This design was run with a modified .lib file in place of the original IHP SG13G2 PDK's. Gate delays, capacitances and power were changed (see the excerpt below), so these are not the results of the original IHP SG13G2. The PDK's .lef, .gds and wire RC files are unchanged.

`src/rtl/match_result_ctrl_pkg.sv`:
```
// Shared TCAM parameters, result bit positions and helpers.
// Imported by match_result_ctrl and result_fifo.
package match_result_ctrl_pkg;

    localparam int SEGWID   = 10;
    localparam int IDWID    = 8;
    localparam int TAGWID   = 8;
    localparam int CMP_LAT  = 5;
    localparam int FDEP     = 8;

    localparam int HIT_BIT  = 9;
    localparam int FLAG_BIT = 8;
    localparam int ID_LSB   = 0;

    function automatic logic [15:0] sat_inc(input logic [15:0] v);
        return (v == 16'hFFFF) ? v : v + 16'd1;
    endfunction

endpackage

```
`src/rtl/match_result_ctrl_result_fifo.sv`:
```
// Show-ahead result FIFO with occupancy count.
// Ports: clk, rst_n, push/wdata, pop/rdata, count, full, empty.
module result_fifo #(
    parameter int W     = 18,
    parameter int DEPTH = 8
) (
    input  logic                         clk,
    input  logic                         rst_n,
    input  logic                         push,
    input  logic [W-1:0]                 wdata,
    input  logic                         pop,
    output logic [W-1:0]                 rdata,
    output logic [$clog2(DEPTH+1)-1:0]   count,
    output logic                         full,
    output logic                         empty
);
    localparam int PW = (DEPTH > 1) ? $clog2(DEPTH) : 1;
    localparam int CW = $clog2(DEPTH + 1);

    logic [W-1:0]  mem [DEPTH];
    logic [PW-1:0] wptr;
    logic [PW-1:0] rptr;
    logic          wr;
    logic          rd;

    function automatic logic [PW-1:0] nxt(input logic [PW-1:0] p);
        return (p == PW'(DEPTH - 1)) ? '0 : p + PW'(1);
    endfunction

    assign full  = (count == CW'(DEPTH));
    assign empty = (count == '0);
    // A full FIFO may still accept a write when the head leaves this cycle.
    assign wr    = push & (~full | pop);
    assign rd    = pop & ~empty;
    assign rdata = mem[rptr];

    always_ff @(posedge clk) begin
        if (wr) mem[wptr] <= wdata;
    end

    always_ff @(posedge clk or negedge rst_n) begin
        if (!rst_n) begin
            wptr  <= '0;
            rptr  <= '0;
            count <= '0;
        end else begin
            if (wr) wptr <= nxt(wptr);
            if (rd) rptr <= nxt(rptr);
            if (wr && !rd)      count <= count + CW'(1);
            else if (rd && !wr) count <= count - CW'(1);
        end
    end

endmodule

```
`src/rtl/match_result_ctrl.sv`:
```
// Aligns searches with comparator results, queues them and counts hits.
// Ports: search in/ready, compare result, result handshake + fields, counters, overflow.
module match_result_ctrl #(
    parameter int SEGWID  = match_result_ctrl_pkg::SEGWID,
    parameter int IDWID   = match_result_ctrl_pkg::IDWID,
    parameter int TAGWID  = match_result_ctrl_pkg::TAGWID,
    parameter int CMP_LAT = match_result_ctrl_pkg::CMP_LAT,
    parameter int FDEP    = match_result_ctrl_pkg::FDEP
) (
    input  logic              clk,
    input  logic              rst_n,
    input  logic              i_Search_Valid,
    input  logic [TAGWID-1:0] i_Search_Tag,
    output logic              o_Search_Ready,
    input  logic [SEGWID-1:0] i_Compare_Result,
    output logic              o_Res_Valid,
    input  logic              i_Res_Ready,
    output logic              o_Res_Hit,
    output logic              o_Res_Flag,
    output logic [IDWID-1:0]  o_Res_ID,
    output logic [TAGWID-1:0] o_Res_Tag,
    output logic [15:0]       o_Hit_Cnt,
    output logic [15:0]       o_Miss_Cnt,
    output logic              o_Overflow
);
    import match_result_ctrl_pkg::*;

    localparam int EW = 2 + IDWID + TAGWID;
    localparam int CW = $clog2(FDEP + 1);
    localparam int LW = $clog2(CMP_LAT + 1);

    logic [CMP_LAT-1:0] dl_vld;
    logic [TAGWID-1:0]  dl_tag [CMP_LAT];
    logic [LW-1:0]      inflight;
    logic [CW-1:0]      fifo_cnt;
    logic               fifo_full;
    logic               fifo_empty;
    logic               push;
    logic               pop;
    logic               cap_hit;
    logic [EW-1:0]      wdata;
    logic [EW-1:0]      rdata;

    // Free-running alignment pipe; it never stalls.
    always_ff @(posedge clk or negedge rst_n) begin
        if (!rst_n) begin
            dl_vld <= '0;
        end else begin
            dl_vld[0] <= i_Search_Valid;
            for (int i = 1; i < CMP_LAT; i++) dl_vld[i] <= dl_vld[i-1];
        end
    end

    always_ff @(posedge clk) begin
        dl_tag[0] <= i_Search_Tag;
        for (int i = 1; i < CMP_LAT; i++) dl_tag[i] <= dl_tag[i-1];
    end

    always_comb begin
        inflight = '0;
        for (int i = 0; i < CMP_LAT; i++) inflight = inflight + LW'(dl_vld[i]);
    end

    // Reserve a FIFO slot for every search still in the pipe.
    assign o_Search_Ready = (int'(fifo_cnt) + int'(inflight)) < FDEP;

    assign push    = dl_vld[CMP_LAT-1];
    assign pop     = o_Res_Valid & i_Res_Ready;
    assign cap_hit = i_Compare_Result[HIT_BIT];
    assign wdata   = {cap_hit,
                      i_Compare_Result[FLAG_BIT],
                      i_Compare_Result[ID_LSB +: IDWID],
                      dl_tag[CMP_LAT-1]};

    result_fifo #(
        .W     (EW),
        .DEPTH (FDEP)
    ) u_fifo (
        .clk   (clk),
        .rst_n (rst_n),
        .push  (push),
        .wdata (wdata),
        .pop   (pop),
        .rdata (rdata),
        .count (fifo_cnt),
        .full  (fifo_full),
        .empty (fifo_empty)
    );

    assign o_Res_Valid = ~fifo_empty;
    assign {o_Res_Hit, o_Res_Flag, o_Res_ID, o_Res_Tag} = rdata;

    // Every captured result is counted, including one that is dropped.
    always_ff @(posedge clk or negedge rst_n) begin
        if (!rst_n) begin
            o_Hit_Cnt  <= '0;
            o_Miss_Cnt <= '0;
            o_Overflow <= 1'b0;
        end else if (push) begin
            if (cap_hit) o_Hit_Cnt  <= sat_inc(o_Hit_Cnt);
            else         o_Miss_Cnt <= sat_inc(o_Miss_Cnt);
            if (fifo_full && !pop) o_Overflow <= 1'b1;
        end
    end

endmodule
```
`config.mk`:
```
export PLATFORM = ihp-sg13g2
export DESIGN_NAME = match_result_ctrl
export DESIGN_NICKNAME = d
export VERILOG_FILES = /design/src/rtl/match_result_ctrl_pkg.sv /design/src/rtl/match_result_ctrl_result_fifo.sv /design/src/rtl/match_result_ctrl.sv
export SDC_FILE = /design/constraint.sdc
export NUM_CORES = 1
export LEC_CHECK = 0
export BUFFER_PORTS_ARGS = -buffer_cell sg13g2_buf_1
export CAP_MARGIN = 25
export CORE_MARGIN = 22
export CORE_UTILIZATION = 61
export CTS_CLUSTER_DIAMETER = 80
export DETAILED_ROUTE_END_ITERATION = 10
export LIB_FILES = /design/modified/sg13g2_stdcell_typ_1p20V_25C.lib
export PLACE_DENSITY_LB_ADDON = 0.1
export SYNTH_ARGS = -nofsm -noshare
export SYNTH_HDL_FRONTEND = slang
export SYNTH_HIERARCHICAL = 1
export SYNTH_SLANG_ARGS = --single-unit
```
`constraint.sdc`:
```
create_clock -name clk -period 3.25 [get_ports clk]
set_input_delay 0.65 -clock clk [delete_from_list [all_inputs] [get_ports clk]]
set_output_delay 0.65 -clock clk [all_outputs]
set_load 0.05 [all_outputs]
```
`ihp-sg13g2_excerpts/config.mk`:
```
# From ihp-sg13g2/config.mk (excerpt)
# The design's config.mk overrides what is set with ?=.
export DONT_USE_CELLS += \
sg13g2_lgcp_1 \
sg13g2_sighold \
sg13g2_slgcp_1 \
sg13g2_dfrbp_2
export IO_PLACER_V ?= Metal2
export IO_PLACER_H ?= Metal3
export CORE_MARGIN ?= 17.5
export PLACE_DENSITY ?= 0.65
export MIN_ROUTING_LAYER    ?= Metal2
export MAX_ROUTING_LAYER    ?= Metal5
```
`ihp-sg13g2_excerpts/tech.lef`:
```
# From ihp-sg13g2/lef/sg13g2_tech.lef (excerpt)
LAYER Metal2
  TYPE ROUTING ;
  DIRECTION VERTICAL ;
  PITCH 0.48 ;
  WIDTH 0.20 ;
END Metal2
LAYER Metal3
  TYPE ROUTING ;
  DIRECTION HORIZONTAL ;
  PITCH 0.42 ;
  WIDTH 0.20 ;
END Metal3
LAYER Metal4
  TYPE ROUTING ;
  DIRECTION VERTICAL ;
  PITCH 0.48 ;
  WIDTH 0.20 ;
END Metal4
LAYER Metal5
  TYPE ROUTING ;
  DIRECTION HORIZONTAL ;
  PITCH 0.42 ;
  WIDTH 0.20 ;
END Metal5
# From ihp-sg13g2/lef/sg13g2_stdcell.lef (excerpt)
SITE CoreSite
  CLASS CORE ;
  SIZE 0.48 BY 3.78 ;
END CoreSite
```
`ihp-sg13g2_excerpts/setRC.tcl`:
```
# From ihp-sg13g2/setRC.tcl (excerpt)
# Resistance in kohm and capacitance in pF, per um of wire. Final timing uses extracted values instead.
set_layer_rc -layer Metal2 -resistance 2.53519E-03 -capacitance 1.69121E-04
set_layer_rc -layer Metal3 -resistance 1.54329E-03 -capacitance 1.82832E-04
set_layer_rc -layer Metal4 -resistance 6.31424E-04 -capacitance 1.66454E-04
set_layer_rc -layer Metal5 -resistance 6.84051E-04 -capacitance 8.57431E-05
set_wire_rc -signal -resistance 2.07259E-03 -capacitance 1.73072E-04
set_wire_rc -clock -resistance 2.48603E-03 -capacitance 1.44812E-04
```
`ihp-sg13g2_excerpts/modified/cells.lib`:
```
/* modified .lib (not the original values) */
/* Excerpt of the modified library that the flow read. Cells: for some kinds of gate, the type with
   the most instances after synthesis of run 1. It also covers part of the worst setup path after
   synthesis of run 1. Delay tables are given for some arcs of that path, cut to the rows and
   columns near its slews and loads. Of an arc's conditions, only those that set its delay on the
   path are kept. The other tables are samples, cut to their first index points. Everything else is
   left out. */
/* /design/modified/sg13g2_stdcell_typ_1p20V_25C.lib (modified) */
library (sg13g2_stdcell_typ_1p20V_25C) {
  delay_model : table_lookup;
  capacitive_load_unit (1,pf);
  leakage_power_unit : "1pW";
  time_unit : "1ns";
  voltage_unit : "1V";
  input_threshold_pct_fall : 50;
  input_threshold_pct_rise : 50;
  nom_voltage : 1.2;
  output_threshold_pct_fall : 50;
  output_threshold_pct_rise : 50;
  slew_lower_threshold_pct_fall : 20;
  slew_lower_threshold_pct_rise : 20;
  slew_upper_threshold_pct_fall : 80;
  slew_upper_threshold_pct_rise : 80;
  power_lut_template (POWER_7x7ds1) {
    variable_1 : input_transition_time;
    variable_2 : total_output_net_capacitance;
  }
  lu_table_template (TIMING_DELAY_7x7ds1) {
    variable_1 : input_net_transition;
    variable_2 : total_output_net_capacitance;
  }
  power_lut_template (passive_POWER_7x1ds1) {
    variable_1 : input_transition_time;
  }
  cell (sg13g2_a21oi_1) {
    area : 9.072;
    cell_leakage_power : 246.126;
    pin (Y) {
      direction : "output";
      function : "!((A1*A2)+B1)";
      timing () {
        related_pin : "A1";
        timing_sense : negative_unate;
        timing_type : combinational;
        cell_rise (TIMING_DELAY_7x7ds1) {
          index_1 ("0.0186, 0.0966, 0.174");
          index_2 ("0.001, 0.0234, 0.039");
          values ( \
            "0.0356518, 0.135814, 0.204239", \
            "0.0552123, 0.160483, 0.22923", \
            "0.0659198, 0.181224, 0.250846" \
          );
        }
      }
    }
    pin (A1) {
      direction : "input";
      capacitance : 0.00343587;
    }
    pin (A2) {
      direction : "input";
      capacitance : 0.00347642;
    }
    pin (B1) {
      direction : "input";
      capacitance : 0.00328125;
    }
  }
  cell (sg13g2_and2_1) {
    area : 9.072;
    cell_leakage_power : 203.663;
    pin (X) {
      direction : "output";
      function : "(A*B)";
      timing () {
        related_pin : "A";
        timing_sense : positive_unate;
        timing_type : combinational;
        cell_rise (TIMING_DELAY_7x7ds1) {
          index_1 ("0.0186, 0.0966");
          index_2 ("0.001, 0.0234");
          values ( \
            "0.0649715, 0.13238", \
            "0.0965175, 0.16488" \
          );
        }
      }
    }
    pin (A) {
      direction : "input";
      capacitance : 0.00350873;
    }
    pin (B) {
      direction : "input";
      capacitance : 0.00349985;
    }
  }
  cell (sg13g2_buf_1) {
    area : 7.2576;
    cell_leakage_power : 202.983;
    pin (X) {
      direction : "output";
      function : "A";
    }
    pin (A) {
      direction : "input";
      capacitance : 0.00319138;
    }
  }
  cell (sg13g2_buf_8) {
    area : 23.5872;
    pin (X) {
      direction : "output";
      function : "A";
      timing () {
        related_pin : "A";
        timing_sense : positive_unate;
        timing_type : combinational;
        cell_fall (TIMING_DELAY_7x7ds1) {
          index_1 ("0.0966, 0.174, 0.3294");
          index_2 ("0.001, 0.1872");
          values ( \
            "0.0931841, 0.155264", \
            "0.116191, 0.180284", \
            "0.149427, 0.218065" \
          );
        }
      }
    }
    pin (A) {
      direction : "input";
      capacitance : 0.0120777;
    }
  }
  cell (sg13g2_dfrbpq_1) {
    area : 48.9888;
    cell_leakage_power : 939.349;
    pin (Q) {
      direction : "output";
      function : "IQ";
      timing () {
        related_pin : "CLK";
        timing_sense : non_unate;
        timing_type : rising_edge;
        cell_rise (TIMING_DELAY_7x7ds1) {
          index_1 ("0.0186, 0.0966, 0.174");
          index_2 ("0.001, 0.0234, 0.039");
          values ( \
            "0.0969134, 0.137365, 0.164221", \
            "0.120207, 0.161015, 0.187943", \
            "0.136122, 0.176855, 0.203776" \
          );
        }
      }
    }
    pin (CLK) {
      direction : "input";
      capacitance : 0.00279738;
      internal_power () {
        rise_power (passive_POWER_7x1ds1) {
          index_1 ("0.0186, 0.0966");
          values ( \
            "0.0102735, 0.00991427" \
          );
        }
      }
    }
    pin (D) {
      direction : "input";
      capacitance : 0.00143382;
    }
    pin (RESET_B) {
      direction : "input";
      capacitance : 0.00513753;
    }
    ff (IQ,IQN) {
      clear : "RESET_B'";
      clocked_on : "CLK";
      next_state : "D";
    }
  }
  cell (sg13g2_inv_1) {
    area : 5.4432;
    cell_leakage_power : 136.087;
    pin (Y) {
      direction : "output";
      function : "!(A)";
      timing () {
        related_pin : "A";
        timing_sense : negative_unate;
        timing_type : combinational;
        cell_fall (TIMING_DELAY_7x7ds1) {
          index_1 ("0.174, 0.3294, 0.6408");
          index_2 ("0.001, 0.0234, 0.039");
          values ( \
            "0.0383092, 0.11544, 0.149091", \
            "0.0486158, 0.154158, 0.197568", \
            "0.0627504, 0.21135, 0.270168" \
          );
        }
      }
    }
    pin (A) {
      direction : "input";
      capacitance : 0.00298215;
    }
  }
  cell (sg13g2_mux2_1) {
    area : 18.144;
    cell_leakage_power : 613.384;
    pin (X) {
      direction : "output";
      function : "(!S*A0)+(S*A1)";
      timing () {
        related_pin : "S";
        timing_sense : negative_unate;
        timing_type : combinational;
        when : "(A0 * !A1)";
        cell_rise (TIMING_DELAY_7x7ds1) {
          index_1 ("0.0186, 0.0966");
          index_2 ("0.001, 0.0234");
          values ( \
            "0.0728041, 0.116427", \
            "0.0937837, 0.137472" \
          );
        }
      }
      internal_power () {
        related_pin : "S";
        rise_power (POWER_7x7ds1) {
          index_1 ("0.0186, 0.0966");
          index_2 ("0.001, 0.0234");
          values ( \
            "0.00753372, 0.00784962", \
            "0.00745791, 0.00775779" \
          );
        }
      }
    }
    pin (A0) {
      direction : "input";
      capacitance : 0.00286397;
    }
    pin (A1) {
      direction : "input";
      capacitance : 0.00297115;
    }
    pin (S) {
      direction : "input";
      capacitance : 0.00520182;
    }
  }
  cell (sg13g2_nand3_1) {
    area : 9.072;
    cell_leakage_power : 216.218;
    pin (Y) {
      direction : "output";
      function : "!(A*B*C)";
      timing () {
        related_pin : "B";
        timing_sense : negative_unate;
        timing_type : combinational;
        cell_rise (TIMING_DELAY_7x7ds1) {
          index_1 ("0.0186, 0.0966");
          index_2 ("0.001, 0.0234");
          values ( \
            "0.0280603, 0.0884405", \
            "0.0541946, 0.129602" \
          );
        }
      }
    }
    pin (A) {
      direction : "input";
      capacitance : 0.00359971;
    }
    pin (B) {
      direction : "input";
      capacitance : 0.00376186;
    }
    pin (C) {
      direction : "input";
      capacitance : 0.00372396;
    }
  }
  cell (sg13g2_nor2_1) {
    area : 7.2576;
    cell_leakage_power : 164.189;
    pin (Y) {
      direction : "output";
      function : "!(A+B)";
    }
    pin (A) {
      direction : "input";
      capacitance : 0.00437858;
    }
    pin (B) {
      direction : "input";
      capacitance : 0.00420345;
    }
  }
  cell (sg13g2_nor2b_1) {
    area : 9.072;
    pin (Y) {
      direction : "output";
      function : "!(A+!B_N)";
      timing () {
        related_pin : "B_N";
        timing_sense : positive_unate;
        timing_type : combinational;
        cell_rise (TIMING_DELAY_7x7ds1) {
          index_1 ("0.0186, 0.0966");
          index_2 ("0.0234, 0.039, 0.0648");
          values ( \
            "0.188975, 0.272484, 0.410467", \
            "0.220396, 0.304162, 0.442284" \
          );
        }
      }
    }
    pin (A) {
      direction : "input";
      capacitance : 0.00420981;
    }
    pin (B_N) {
      direction : "input";
      capacitance : 0.00326294;
    }
  }
  cell (sg13g2_o21ai_1) {
    area : 9.072;
    cell_leakage_power : 224.153;
    pin (Y) {
      direction : "output";
      function : "!((A1+A2)*B1)";
      timing () {
        related_pin : "A1";
        timing_sense : negative_unate;
        timing_type : combinational;
        cell_rise (TIMING_DELAY_7x7ds1) {
          index_1 ("0.0186, 0.0966");
          index_2 ("0.001, 0.0234");
          values ( \
            "0.0474575, 0.158775", \
            "0.0676973, 0.181783" \
          );
        }
      }
    }
    pin (A1) {
      direction : "input";
      capacitance : 0.00498989;
    }
    pin (A2) {
      direction : "input";
      capacitance : 0.00494409;
    }
    pin (B1) {
      direction : "input";
      capacitance : 0.00475025;
    }
  }
  cell (sg13g2_or2_1) {
    area : 9.072;
    cell_leakage_power : 253.918;
    pin (X) {
      direction : "output";
      function : "(A+B)";
      timing () {
        related_pin : "A";
        timing_sense : positive_unate;
        timing_type : combinational;
        cell_rise (TIMING_DELAY_7x7ds1) {
          index_1 ("0.0186, 0.0966, 0.174");
          index_2 ("0.001, 0.0234, 0.039");
          values ( \
            "0.0366384, 0.0795216, 0.107753", \
            "0.0607948, 0.104018, 0.132284", \
            "0.0763731, 0.120162, 0.148401" \
          );
        }
      }
    }
    pin (A) {
      direction : "input";
      capacitance : 0.00308594;
    }
    pin (B) {
      direction : "input";
      capacitance : 0.0028714;
    }
  }
  cell (sg13g2_tiehi) {
    area : 7.2576;
    cell_leakage_power : 92.3251;
    pin (L_HI) {
      direction : "output";
      function : "1";
    }
  }
  cell (sg13g2_xnor2_1) {
    area : 14.5152;
    cell_leakage_power : 241.511;
    pin (Y) {
      direction : "output";
      function : "!(A^B)";
      timing () {
        related_pin : "A";
        timing_sense : non_unate;
        timing_type : combinational;
        cell_rise (TIMING_DELAY_7x7ds1) {
          index_1 ("0.0186, 0.0966");
          index_2 ("0.001, 0.0234");
          values ( \
            "0.0331816, 0.113713", \
            "0.0499821, 0.133336" \
          );
        }
      }
      internal_power () {
        related_pin : "B";
        rise_power (POWER_7x7ds1) {
          index_1 ("0.0186, 0.0966");
          index_2 ("0.001, 0.0234, 0.039");
          values ( \
            "0.00843194, 0.0083969, 0.0082056", \
            "0.00807452, 0.00824163, 0.00820102" \
          );
        }
      }
    }
    pin (A) {
      direction : "input";
      capacitance : 0.00826403;
    }
    pin (B) {
      direction : "input";
      capacitance : 0.00747982;
    }
  }
}
```
(results with the modified .lib)
* The excerpt's cells in the synthesized netlist of run 1 *
instances and area
  library cell                   number  area of all instances (µm²)
  dfrbpq_1                       232     11,365.4
  mux2_1                         154     2,794.2
  xnor2_1                        22      319.3
  nor2_1                         21      152.4
  nand3_1                        19      172.4
  a21oi_1                        17      154.2
  and2_1                         9       81.6
  buf_1                          9       65.3
  buf_8                          8       188.7
  nor2b_1                        7       63.5
  o21ai_1                        7       63.5
  inv_1                          7       38.1
  or2_1                          2       18.1
  tiehi                          2       14.5
  types not in the excerpt (25)  138     2,855.8
  all cells                      654     18,347.1

* Worst setup path after synthesis of run 1, arc by arc *
No wires, ideal clock.

start of the path
  path kind = in2reg
  input arrival = 0.6500 ns

arcs
  library cell  pins      edges         slew at the input (ns)  fanout  output load (pF)  arc delay (ns)
  nor2b_1       B_N to Y  rise to rise  0.0000                  7       0.0320            0.2277
  inv_1         A to Y    rise to fall  0.2586                  4       0.0150            0.1018
  nand3_1       B to Y    fall to rise  0.0739                  2       0.0094            0.0731
  buf_4         A to X    rise to rise  0.0607                  10      0.0383            0.1154
  nand4_1       C to Y    rise to fall  0.0518                  1       0.0119            0.1685
  buf_8         A to X    fall to fall  0.1613                  9       0.0649            0.1343
  buf_16        A to X    fall to fall  0.0412                  10      0.0515            0.0771
  mux2_1        S to X    fall to rise  0.0244                  1       0.0014            0.0752

end of the path
  arrival = 1.6231 ns
  required time = 3.1790 ns
  setup slack = 1.5559 ns

(results with the modified .lib)
==> results of run 1 <==
-- state kept, by name, summed over array words and instances (netlist names) --
| signal | cells |
|---|---|
| dl_tag | 40 |
| u_fifo/mem | 144 |
| dl_vld | 5 |
| o_Miss_Cnt | 16 |
| u_fifo/wptr | 3 |
| o_Overflow | 1 |
| u_fifo/rptr | 3 |
| u_fifo/count | 4 |
| o_Hit_Cnt | 16 |
-- critical path: stages (launching register included) --
cell and delay (ns):
sg13g2_dfrbpq_1 0.19, sg13g2_buf_1 0.29, sg13g2_buf_1 0.38, sg13g2_mux4_1 0.22, sg13g2_mux2_1 0.08, sg13g2_buf_1 0.17
-- routing by layer --
metal	GRT usage, %	vias to the layer above
Metal5	0	-
Metal4	0.0840	0
Metal1	-	3033
Metal3	11.8	81
Metal2	21.0	2612
-- area by class of cell --
class | instances | area, um2 | area share [%]
sequential | 232 | 11400 | 52.8
multi-input combinational | 381 | 6240 | 29.0
clock buffer | 41 | 1660 | 7.73
tie | 184 | 1340 | 6.21
timing repair buffer | 120 | 873 | 4.06
inverter | 7 | 38.1 | 0.177
-- cells in the final DEF, fill, tap and decap left out, types with 19 or more instances in the layout --
cell type and instances:
sg13g2_buf_1 119, sg13g2_buf_16 32, sg13g2_dfrbpq_1 232, sg13g2_mux2_1 154
sg13g2_mux4_1 36, sg13g2_nand2_1 19, sg13g2_nand3_1 19, sg13g2_nor2_1 21
sg13g2_tiehi 184, sg13g2_xnor2_1 22
-- how the worst max path moves through the flow --
stage | slack (ns) | endpoint | start
after detailed placement | 0.82 | u_fifo/mem[6][3] | i_Res_Ready
after global placement | 0.89 | u_fifo/mem[6][3] | i_Res_Ready
after global routing | 0.88 | o_Res_Tag[7] | u_fifo/rptr[0]
final | 0.97 | o_Res_Tag[7] | u_fifo/rptr[0]
after floorplan | 1.56 | u_fifo/mem[5][10] | i_Res_Ready
after CTS | 0.93 | o_Res_Tag[7] | u_fifo/rptr[0]
-- power groups by stage --
| stage | registers (mW) | clock network (mW) | logic, mW |
|---|---|---|---|
| 6_report | 5.39 | 2.65 | 2.74 |
| 5_1_grt | 5.48 | 2.78 | 2.93 |
| 3_3_place_gp | 5.38 | 0 | 2.68 |
| 4_1_cts | 5.40 | 2.68 | 2.77 |
| 3_5_place_dp | 5.42 | 0 | 2.74 |
| 2_1_floorplan | 5.31 | 0 | 2.28 |
-- cells by family (layout without fill, tap and decap cells) --
| family | count (synthesis) | count (layout) | synth area share [%] |
|---|---|---|---|
| buf+inv | 39 | 168 | 3.98 |
| flops | 232 | 232 | 61.9 |
| simple gates | 119 | 119 | 6.16 |
| other cells | 2 | 184 | 0.0791 |
| compound gates | 32 | 32 | 1.73 |
| mux | 198 | 198 | 23.6 |
| xor+xnor | 32 | 32 | 2.53 |
==> reports/summary.txt, run 1 <==
CLOCK TREE
----------------------------------------------------------------------------------------
Postcts setup bufs ........................................................            0
Total number of clock tree sinks ..........................................          232
Clock buffer count from CTS ...............................................           38
Level count of the clock H-tree ...........................................            3
Clock-pin transition on the worst setup and hold timing paths .............      0.02 ns
Max Buffers Root-to-Sink ..................................................            3
Clock latency of the later-clocked register in the worst-skew pair ........      0.30 ns
Resized cells post-CTS ....................................................            0
Buffer cell driving the clock tree root ................................... sg13g2_buf_8
Hold-fix buffer count after cts ...........................................            0
CTS tree ..................................................................        built

DIE
----------------------------------------------------------------------------------------
Std-Cell Core Area ........................................................    29500 um2
Area of the die ...........................................................    47300 um2
Vertical die dimension ....................................................       217 um
Starting utilization of the core area .....................................        62.2%
Number of cell rows .......................................................           45
Tapcells inserted .........................................................            0
I/O pin count .............................................................           75
DIE WIDTH .................................................................       217 um

POWER AND IR DROP
----------------------------------------------------------------------------------------
Net switching share of the total power ....................................        26.5%
Worst IR Drop VDD .........................................................      6390 uV
Net switching power .......................................................      2.85 mW
Total power ...............................................................      10.8 mW
Leakage power .............................................................      1150 nW
Clock network fraction of total power .....................................        24.6%
Internal Pwr Total ........................................................      7.93 mW
Relative contribution of combinational cells to total power ...............        25.4%
Relative contribution of sequential cells to total power ..................        50.0%
Power per cell area .......................................................   501 nW/um2

STA
----------------------------------------------------------------------------------------
Setup Total Neg Slack .....................................................         0 ns
Portion of the clock cycle consumed by the worst path in the final layout .        70.1%
Final Hold Viols ..........................................................            0
Slack of the critical path ................................................     0.970 ns
Slew Viols, Final .........................................................            0
Setup repair after global routing missed its margin .......................           no
Finish-stage setup viols ..................................................            0
Final min period ..........................................................      2.28 ns
Transition time at the pin with the least slew margin .....................     0.658 ns
Max Clock Freq ............................................................    0.439 GHz
WHS .......................................................................     0.116 ns
Pins over their fanout limit ..............................................            0
Fin Clk Skew ..............................................................   0.00707 ns
Worst max-slew margin expressed relative to the limit .....................        73.8%

SYNTH
----------------------------------------------------------------------------------------
Main synth FF type ........................................................ sg13g2_dfrbpq_1
Mapped Area ...............................................................    18300 um2
Synth top area cells ...................................................... sg13g2_dfrbpq_1, sg13g2_mux2_1, sg13g2_mux4_1
Library cells used by synthesis ...........................................           39
Avg Synthesized Cell Area .................................................     28.1 um2
List of most frequent post-synthesis cells ................................ sg13g2_dfrbpq_1, sg13g2_mux2_1, sg13g2_mux4_1, sg13g2_xnor2_1, sg13g2_nor2_1
Synthesized instance count ................................................          654
Most frequent cell after synthesis ........................................ sg13g2_dfrbpq_1
Most area-hungry cell type in the Yosys netlist ........................... sg13g2_dfrbpq_1
Ys Warns ..................................................................            5
Flip-flop and latch count after synthesis .................................          232
Proportion of netlist area held by the largest area contributor ...........        61.9%
Register area share after synthesis .......................................        61.9%

ROUTING
----------------------------------------------------------------------------------------
Post-route DRC violation count ............................................            0
DR WL Metal3 ..............................................................      11.9 mm
Number of DRC markers after the initial detailed-route iteration ..........          257
Top layer reached by signal wires .........................................       Metal4
Detailed-routed wire length on Metal4 .....................................       446 um
Per-cell routed wire length ...............................................      29.3 um
Detailed-route wire length ................................................      28.3 mm
Count of nets left with antenna violations after detail routing ...........            0
Number of vias after detailed routing .....................................         5726
Ratio of routed vias to standard cells ....................................         5.93
First-pass detailed-route iteration total .................................            4
Wire length the detailed router placed on Metal2 ..........................      16.0 mm

CRITICAL PATH
----------------------------------------------------------------------------------------
Kind of critical path ..................................................... flop to primary output
Crit path DAT .............................................................      1.63 ns
R2r endpoint .............................................................. u_fifo/mem[6][3]
Required time of the worst setup path .....................................      2.60 ns
CP Max Fanout .............................................................            8
Launch point of the worst reg-to-reg path ................................. u_fifo/count[1]
Critical Path Start Type ..................................................         flop
Register-to-register setup slack ..........................................      1.19 ns
CP Capture Type ........................................................... primary output
Number of cells traversed by the worst register-to-register path ..........            8

FINISH
----------------------------------------------------------------------------------------
Fraction of layout instances using a drive strength above 1 ...............        6.11%
Area growth from synthesis to layout ......................................        17.3%
Finished Layout Cells .....................................................          965
Filler Cell Count .........................................................         1169
Finished Core Util ........................................................        73.0%
Antenna diode count .......................................................            0
Final cell area excluding filler cells ....................................    21500 um2
Layout Nets ...............................................................          986

HOLD PATH
----------------------------------------------------------------------------------------
Hold-critical path endpoint ............................................... dl_tag[0][26]
Number of cells on the worst hold path ....................................            0
Worst min-delay path startpoint ........................................... dl_tag[0][18]
Class of the tightest hold or removal check ............................... flop to flop

PLACE
----------------------------------------------------------------------------------------
Cell area after placement .................................................    19800 um2
Post-Place Setup Slack ....................................................     0.820 ns
Sum of net half-perimeters after detailed placement .......................      20.7 mm
Placed instance count .....................................................          924
Count of port buffers added during placement ..............................           74
Final weighted congestion of routability-driven global placement ..........        0.525

GLOBAL ROUTE
----------------------------------------------------------------------------------------
Total track usage .........................................................        7.97%
Total gr overflow .........................................................            0
Number of global-route vias before repair .................................         6207
Number of antenna violations at the first check in global routing .........            0
Wire length of the first global-routing pass ..............................      44.2 mm
Maximum number of pins on one net before global-route repair ..............            9

OUTCOME
----------------------------------------------------------------------------------------
Run status ................................................................ complete, no violations

JOB
----------------------------------------------------------------------------------------
Count of maximum capacitance violations ...................................            0

Power figures use the tool's default switching activity.
==> run 2, diff against run 1 <==
Settings changed: ABC_AREA from default to 1, CORE_UTILIZATION 61 to 59.
Clock period 3.25 ns to 2.1 ns, I/O delays scaled along.
(results with the modified .lib)
==> reports/summary.txt, run 2 <==
ROUTING
----------------------------------------------------------------------------------------
Ratio of routed vias to standard cells ....................................         5.50   -7.4%
First-pass detailed-route iteration total .................................            4   unchanged
Count of nets left with antenna violations after detail routing ...........            0   unchanged
Post-route DRC violation count ............................................            0   unchanged
Number of vias after detailed routing .....................................         7652   +34%
DR WL Metal3 ..............................................................      14.0 mm   +18%
Wire length the detailed router placed on Metal2 ..........................      16.4 mm   +2.8%
Number of DRC markers after the initial detailed-route iteration ..........          336   +31%
Detailed-routed wire length on Metal4 .....................................      1.10 mm   +150%
Per-cell routed wire length ...............................................      22.7 um   -23%
Detailed-route wire length ................................................      31.6 mm   +12%

STA
----------------------------------------------------------------------------------------
Pins over their fanout limit ..............................................            0   unchanged
Finish-stage setup viols ..................................................            0   unchanged
Setup Total Neg Slack .....................................................         0 ns   unchanged
Setup repair after global routing missed its margin .......................           no
Transition time at the pin with the least slew margin .....................     0.408 ns   -0.250 ns
Fin Clk Skew ..............................................................   0.00687 ns   -0.000201 ns
Portion of the clock cycle consumed by the worst path in the final layout .        90.8%
Final min period ..........................................................      1.91 ns
Worst max-slew margin expressed relative to the limit .....................        83.7%   +10 points
Slew Viols, Final .........................................................            0   unchanged
Max Clock Freq ............................................................    0.524 GHz
Final Hold Viols ..........................................................            0   unchanged

SYNTH
----------------------------------------------------------------------------------------
Library cells used by synthesis ...........................................           31   -21%
Mapped Area ...............................................................    19100 um2   +4.0%
Synthesized instance count ................................................         1064   +63%
Avg Synthesized Cell Area .................................................     17.9 um2   -36%
Synth top area cells ...................................................... sg13g2_dfrbpq_1, sg13g2_nand2_1, sg13g2_o21ai_1
List of most frequent post-synthesis cells ................................ sg13g2_dfrbpq_1, sg13g2_nand2_1, sg13g2_o21ai_1, sg13g2_inv_1, sg13g2_nand3_1
Most frequent cell after synthesis ........................................ sg13g2_dfrbpq_1
Register area share after synthesis .......................................        59.6%   -2.4 points
Flip-flop and latch count after synthesis .................................          232   unchanged
Main synth FF type ........................................................ sg13g2_dfrbpq_1
Ys Warns ..................................................................            5   unchanged
Proportion of netlist area held by the largest area contributor ...........        59.6%   -2.4 points
Most area-hungry cell type in the Yosys netlist ........................... sg13g2_dfrbpq_1

PLACE
----------------------------------------------------------------------------------------
Placed instance count .....................................................         1351   +46%
Final weighted congestion of routability-driven global placement ..........        0.534   +1.7%
Count of port buffers added during placement ..............................           74   unchanged
Sum of net half-perimeters after detailed placement .......................      23.3 mm   +13%

CRITICAL PATH
----------------------------------------------------------------------------------------
Kind of critical path ..................................................... flop to primary output
Crit path DAT .............................................................      1.49 ns   -0.14 ns
Startpoint of the most critical setup path ................................ u_fifo/rptr[0]
CP Max Fanout .............................................................            7   -1
CP Capture Type ........................................................... primary output
Launch point of the worst reg-to-reg path ................................. u_fifo/count[0]
Required time of the worst setup path .....................................      1.68 ns   -0.92 ns
Critical Path Start Type ..................................................         flop

CLOCK TREE
----------------------------------------------------------------------------------------
Total number of clock tree sinks ..........................................          232   unchanged
Clock-pin transition on the worst setup and hold timing paths .............      0.02 ns   about the same
CTS tree ..................................................................        built
Buffer cell driving the clock tree root ................................... sg13g2_buf_8
Hold-fix buffer count after cts ...........................................            0   unchanged
Clock buffer count from CTS ...............................................           38   unchanged
Max Buffers Root-to-Sink ..................................................            3   unchanged
Clock latency of the later-clocked register in the worst-skew pair ........      0.30 ns   about the same
Level count of the clock H-tree ...........................................            3   unchanged

DIE
----------------------------------------------------------------------------------------
Starting utilization of the core area .....................................        59.8%   -2.4 points
Tapcells inserted .........................................................            0   unchanged
Std-Cell Core Area ........................................................    31900 um2   +8.2%
Number of cell rows .......................................................           47   +4.4%
DIE WIDTH .................................................................       224 um   +2.9%
Area of the die ...........................................................    50100 um2   +6.0%
Vertical die dimension ....................................................       224 um   +2.9%
I/O pin count .............................................................           75   unchanged

GLOBAL ROUTE
----------------------------------------------------------------------------------------
Number of antenna violations at the first check in global routing .........            0   unchanged
Wire length of the first global-routing pass ..............................      49.9 mm   +13%
Maximum number of pins on one net before global-route repair ..............            9   unchanged
Total track usage .........................................................        8.31%   +0.34 points
Number of global-route vias before repair .................................         7666   +24%
Total gr overflow .........................................................            0   unchanged

FINISH
----------------------------------------------------------------------------------------
Finished Layout Cells .....................................................         1392   +44%
Fraction of layout instances using a drive strength above 1 ...............        6.82%   +0.71 points
Register bank with the most flops .........................................   u_fifo/mem
Largest registers ......................................................... u_fifo/mem: 144 flops, dl_tag: 40 flops
Layout Nets ...............................................................         1413   +43%
Most frequent standard cell in the layout excluding fill and tap cells .... sg13g2_dfrbpq_1
Antenna diode count .......................................................            0   unchanged
Flip-flop count of the largest register, all copies and words added .......          144   unchanged
Most frequent cells in the layout ......................................... sg13g2_dfrbpq_1, sg13g2_nand2_1, sg13g2_tiehi
Area growth from synthesis to layout ......................................        18.7%

POWER AND IR DROP
----------------------------------------------------------------------------------------
Worst IR Drop VDD .........................................................     15700 uV   +150%
Total power ...............................................................      17.4 mW   +62%
Leakage power .............................................................      1230 nW   +6.9%
Power per cell area .......................................................   770 nW/um2   +54%

HOLD PATH
----------------------------------------------------------------------------------------
Worst min-delay path startpoint ........................................... dl_tag[0][13]
Class of the tightest hold or removal check ............................... flop to flop

JOB
----------------------------------------------------------------------------------------
Count of maximum capacitance violations ...................................            0   unchanged

OUTCOME
----------------------------------------------------------------------------------------
Run status ................................................................ complete, no violations

run 2: final cells by class:
class,instances,area (um2)
inverter,95,535
timing repair buffer,168,1560
clock buffer,41,1660
fill,1481,9250
multi-input combinational,672,6190
sequential,232,11400
tie,184,1340
run 2: where the power goes:
| part | internal (mW) | total (mW) | switching (mW) |
|---|---|---|---|
| registers | 7.40 | 8.07 | 0.673 |
| clock network | 2.67 | 4.11 | 1.44 |
| logic | 2.13 | 5.25 | 3.12 |
run 2: critical path: stages, from the launching register on:
cell	delay (ns)
sg13g2_dfrbpq_1	0.15
sg13g2_buf_1	0.19
sg13g2_buf_1	0.19
sg13g2_buf_1	0.22
sg13g2_nand2b_1	0.11
sg13g2_nand3_1	0.07
sg13g2_nand3_1	0.08
sg13g2_nand2_1	0.05
sg13g2_inv_1	0.04
sg13g2_buf_8	0.08
run 2: stage by stage:
step | area [um2] | util, % | worst slack, ns | hold slack (ns)
after floorplan | 20400 | - | 0.794 | 0.113
after global placement | 21000 | 65.8 | 0.343 | 0.113
after detailed placement | 21000 | 65.8 | 0.290 | 0.113
after CTS | 22600 | 71.0 | 0.125 | 0.117
after global routing | 22600 | 71.0 | 0.0534 | 0.118
final | 22600 | 71.0 | 0.193 | 0.115
run 2: timing repair:
action	in CTS	in global routing
setup buffers	0	0
resized for setup	0	1
endpoints found under the setup margin	0	2
run 2: final timing paths:
kind	endpoint	slack (ns)	cells past startpoint
worst min register to register	dl_tag[0][21]	0.12	0
max in group asynchronous	u_fifo/rptr[2]	1.26	3
min in group asynchronous	o_Hit_Cnt[5]	0.39	1
worst max-delay path	o_Res_ID[6]	0.19	9
worst min-delay path	dl_tag[0][21]	0.12	0
worst max register to register	u_fifo/mem[1][14]	0.46	10
run 2: logic make-up (layout without fill, tap and decap cells):
group | after synthesis | in the layout | synth area share [%]
xor gates and xnor gates | 36 | 36 | 2.74
buffers and inverters | 158 | 304 | 7.94
other | 2 | 184 | 0.0761
and+or+nand+nor | 382 | 382 | 16.4
AOI/OAI and AO/OA | 247 | 247 | 12.6
DFF | 232 | 232 | 59.6
muxes | 7 | 7 | 0.666
run 2: per-layer routing:
metal / GRT usage, % / share of wire, % / vias up
Metal5: 0 / 0.086 / -
Metal4: 0.0436 / 3.5 / 2
Metal3: 13.2 / 44 / 179
Metal2: 20.9 / 52 / 3318
Metal1: - / - / 4153
==> run 3, diff against run 2 <==
Settings changed: ABC_AREA 1 to default.
(results with the modified .lib)
==> reports/summary.txt, run 3 (same netlist as run 1, synthesis figures left out) <==
OUTCOME
----------------------------------------------------------------------------------------
Run status ................................................................ complete, no violations

FINISH
----------------------------------------------------------------------------------------
Register bank with the most flops .........................................   u_fifo/mem
Most frequent standard cell in the layout excluding fill and tap cells .... sg13g2_dfrbpq_1
Finished Core Util ........................................................        70.5%   -0.54 points
Flip-flop count of the largest register, all copies and words added .......          144   unchanged
Antenna diode count .......................................................            0   unchanged
Fraction of layout instances using a drive strength above 1 ...............        7.00%   +0.17 points
Largest registers ......................................................... u_fifo/mem: 144 flops, dl_tag: 40 flops
Finished Layout Cells .....................................................          972   -30%
Area growth from synthesis to layout ......................................        17.6%
Layout Nets ...............................................................          993   -30%
Most frequent cells in the layout ......................................... sg13g2_dfrbpq_1, sg13g2_tiehi, sg13g2_mux2_1

POWER AND IR DROP
----------------------------------------------------------------------------------------
Worst IR Drop VDD .........................................................      5960 uV   -62%
Leakage power .............................................................      1280 nW   +3.7%
Internal Pwr Total ........................................................      12.3 mW   +0.67%
Clock network fraction of total power .....................................        24.6%   +1.0 points
Net switching share of the total power ....................................        26.3%   -3.7 points
Total power ...............................................................      16.7 mW   -4.4%
Power per cell area .......................................................   773 nW/um2   +0.35%
Net switching power .......................................................      4.39 mW   -16%
Relative contribution of sequential cells to total power ..................        49.9%   +3.6 points
Relative contribution of combinational cells to total power ...............        25.5%   -4.6 points

ROUTING
----------------------------------------------------------------------------------------
Detailed-routed wire length on Metal4 .....................................       484 um   -56%
Count of nets left with antenna violations after detail routing ...........            0   unchanged
Top layer reached by signal wires .........................................       Metal4
Number of DRC markers after the initial detailed-route iteration ..........          249   -26%
Wire length the detailed router placed on Metal2 ..........................      15.3 mm   -6.6%
Post-route DRC violation count ............................................            0   unchanged
First-pass detailed-route iteration total .................................            4   unchanged
Detailed-route wire length ................................................      28.2 mm   -11%
Per-cell routed wire length ...............................................      29.0 um   +28%
Number of vias after detailed routing .....................................         5762   -25%
Ratio of routed vias to standard cells ....................................         5.93   +7.8%
DR WL Metal3 ..............................................................      12.4 mm   -11%

STA
----------------------------------------------------------------------------------------
Setup Total Neg Slack .....................................................         0 ns   unchanged
Portion of the clock cycle consumed by the worst path in the final layout .        83.0%   -7.9 points
Final min period ..........................................................      1.74 ns   -0.165 ns
Finish-stage setup viols ..................................................            0   unchanged
Pins over their fanout limit ..............................................            0   unchanged
Fin Clk Skew ..............................................................   0.00525 ns   -0.00161 ns
WHS .......................................................................     0.113 ns   -0.00296 ns
Setup repair after global routing missed its margin .......................           no
Transition time at the pin with the least slew margin .....................     0.490 ns   +0.0818 ns
Worst max-slew margin expressed relative to the limit .....................        80.5%   -3.3 points
Slew Viols, Final .........................................................            0   unchanged
Final Hold Viols ..........................................................            0   unchanged
Max Clock Freq ............................................................    0.574 GHz   +9.5%

PLACE
----------------------------------------------------------------------------------------
Final weighted congestion of routability-driven global placement ..........        0.537   +0.54%
Sum of net half-perimeters after detailed placement .......................      20.8 mm   -11%
Placed instance count .....................................................          931   -31%
Count of port buffers added during placement ..............................           74   unchanged

DIE
----------------------------------------------------------------------------------------
Tapcells inserted .........................................................            0   unchanged
Area of the die ...........................................................    48600 um2   -3.1%
DIE WIDTH .................................................................       220 um   -1.6%
Starting utilization of the core area .....................................        59.9%   +0.079 points
Number of cell rows .......................................................           46   -2.1%
Std-Cell Core Area ........................................................    30600 um2   -4.0%
I/O pin count .............................................................           75   unchanged
Vertical die dimension ....................................................       220 um   -1.6%

GLOBAL ROUTE
----------------------------------------------------------------------------------------
Maximum number of pins on one net before global-route repair ..............            9   unchanged
Number of global-route vias before repair .................................         6278   -18%
Total track usage .........................................................        7.93%   -0.38 points
Number of antenna violations at the first check in global routing .........            0   unchanged
Wire length of the first global-routing pass ..............................      44.5 mm   -11%
Total gr overflow .........................................................            0   unchanged

CLOCK TREE
----------------------------------------------------------------------------------------
Hold-fix buffer count after cts ...........................................            0   unchanged
Clock buffer count from CTS ...............................................           38   unchanged
Level count of the clock H-tree ...........................................            3   unchanged
Total number of clock tree sinks ..........................................          232   unchanged
Max Buffers Root-to-Sink ..................................................            3   unchanged
CTS tree ..................................................................        built
Clock latency of the later-clocked register in the worst-skew pair ........      0.30 ns   about the same
Resized cells post-CTS ....................................................            0   unchanged
Buffer cell driving the clock tree root ................................... sg13g2_buf_8
Clock-pin transition on the worst setup and hold timing paths .............      0.02 ns   about the same
Postcts setup bufs ........................................................            0   unchanged

CRITICAL PATH
----------------------------------------------------------------------------------------
Critical Path Start Type ..................................................         flop
Required time of the worst setup path .....................................      1.68 ns   about the same
Crit path DAT .............................................................      1.32 ns   -0.17 ns
Kind of critical path ..................................................... flop to primary output
CP Max Fanout .............................................................            7   unchanged
CP Capture Type ........................................................... primary output

HOLD PATH
----------------------------------------------------------------------------------------
Class of the tightest hold or removal check ............................... flop to flop

JOB
----------------------------------------------------------------------------------------
Count of maximum capacitance violations ...................................            0   unchanged

==> run 3: final cells by class <==
cell class,count,area (um2)
Multi-Input combinational cell,381,6240
Fill cell,1222,9050
Inverter,7,38.1
Timing Repair Buffer,127,940
Tie cell,184,1340
Clock buffer,41,1660
Sequential cell,232,11400
==> run 3: path summary, 6_finish.rpt <==
kind / start / endpoint / slack [ns] / cells after the start
max in group asynchronous: rst_n / o_Miss_Cnt[0] / 1.24 / 3
hold / removal: dl_tag[0][19] / dl_tag[0][27] / 0.11 / 0
hold reg to reg: dl_tag[0][19] / dl_tag[0][27] / 0.11 / 0
setup / recovery: u_fifo/rptr[0] / o_Res_Tag[7] / 0.36 / 4
setup reg to reg: u_fifo/count[0] / u_fifo/mem[2][6] / 0.48 / 8
min in group asynchronous: rst_n / o_Hit_Cnt[14] / 0.36 / 1
==> run 3: per-stage QoR <==
step / instance area (um2) / worst slack, ns
4_1_cts: 21600 / 0.315
3_5_place_dp: 19900 / 0.300
3_3_place_gp: 19900 / 0.348
2_1_floorplan: 19700 / 0.636
6_report: 21600 / 0.358
5_1_grt: 21600 / 0.261
==> run 3: critical path, stage by stage, from the launching register on <==
cell             delay, ns
sg13g2_dfrbpq_1       0.21
sg13g2_buf_1          0.34
sg13g2_mux4_1         0.20
sg13g2_mux2_1         0.10
sg13g2_buf_1          0.17
==> run 3: power by group through the flow <==
stage,registers [mW],logic (mW),clock network (mW)
6_report,8.33,4.26,4.10
3_3_place_gp,8.32,4.20,0
5_1_grt,8.47,4.57,4.30
4_1_cts,8.34,4.31,4.14
2_1_floorplan,8.22,3.53,0
3_5_place_dp,8.37,4.28,0
==> run 3: per-layer routing <==
| metal | GRT usage (%) | vias up |
|---|---|---|
| Metal1 | - | 3054 |
| Metal2 | 20.0 | 2624 |
| Metal3 | 12.4 | 84 |
| Metal4 | 0.165 | 0 |
| Metal5 | 0 | - |
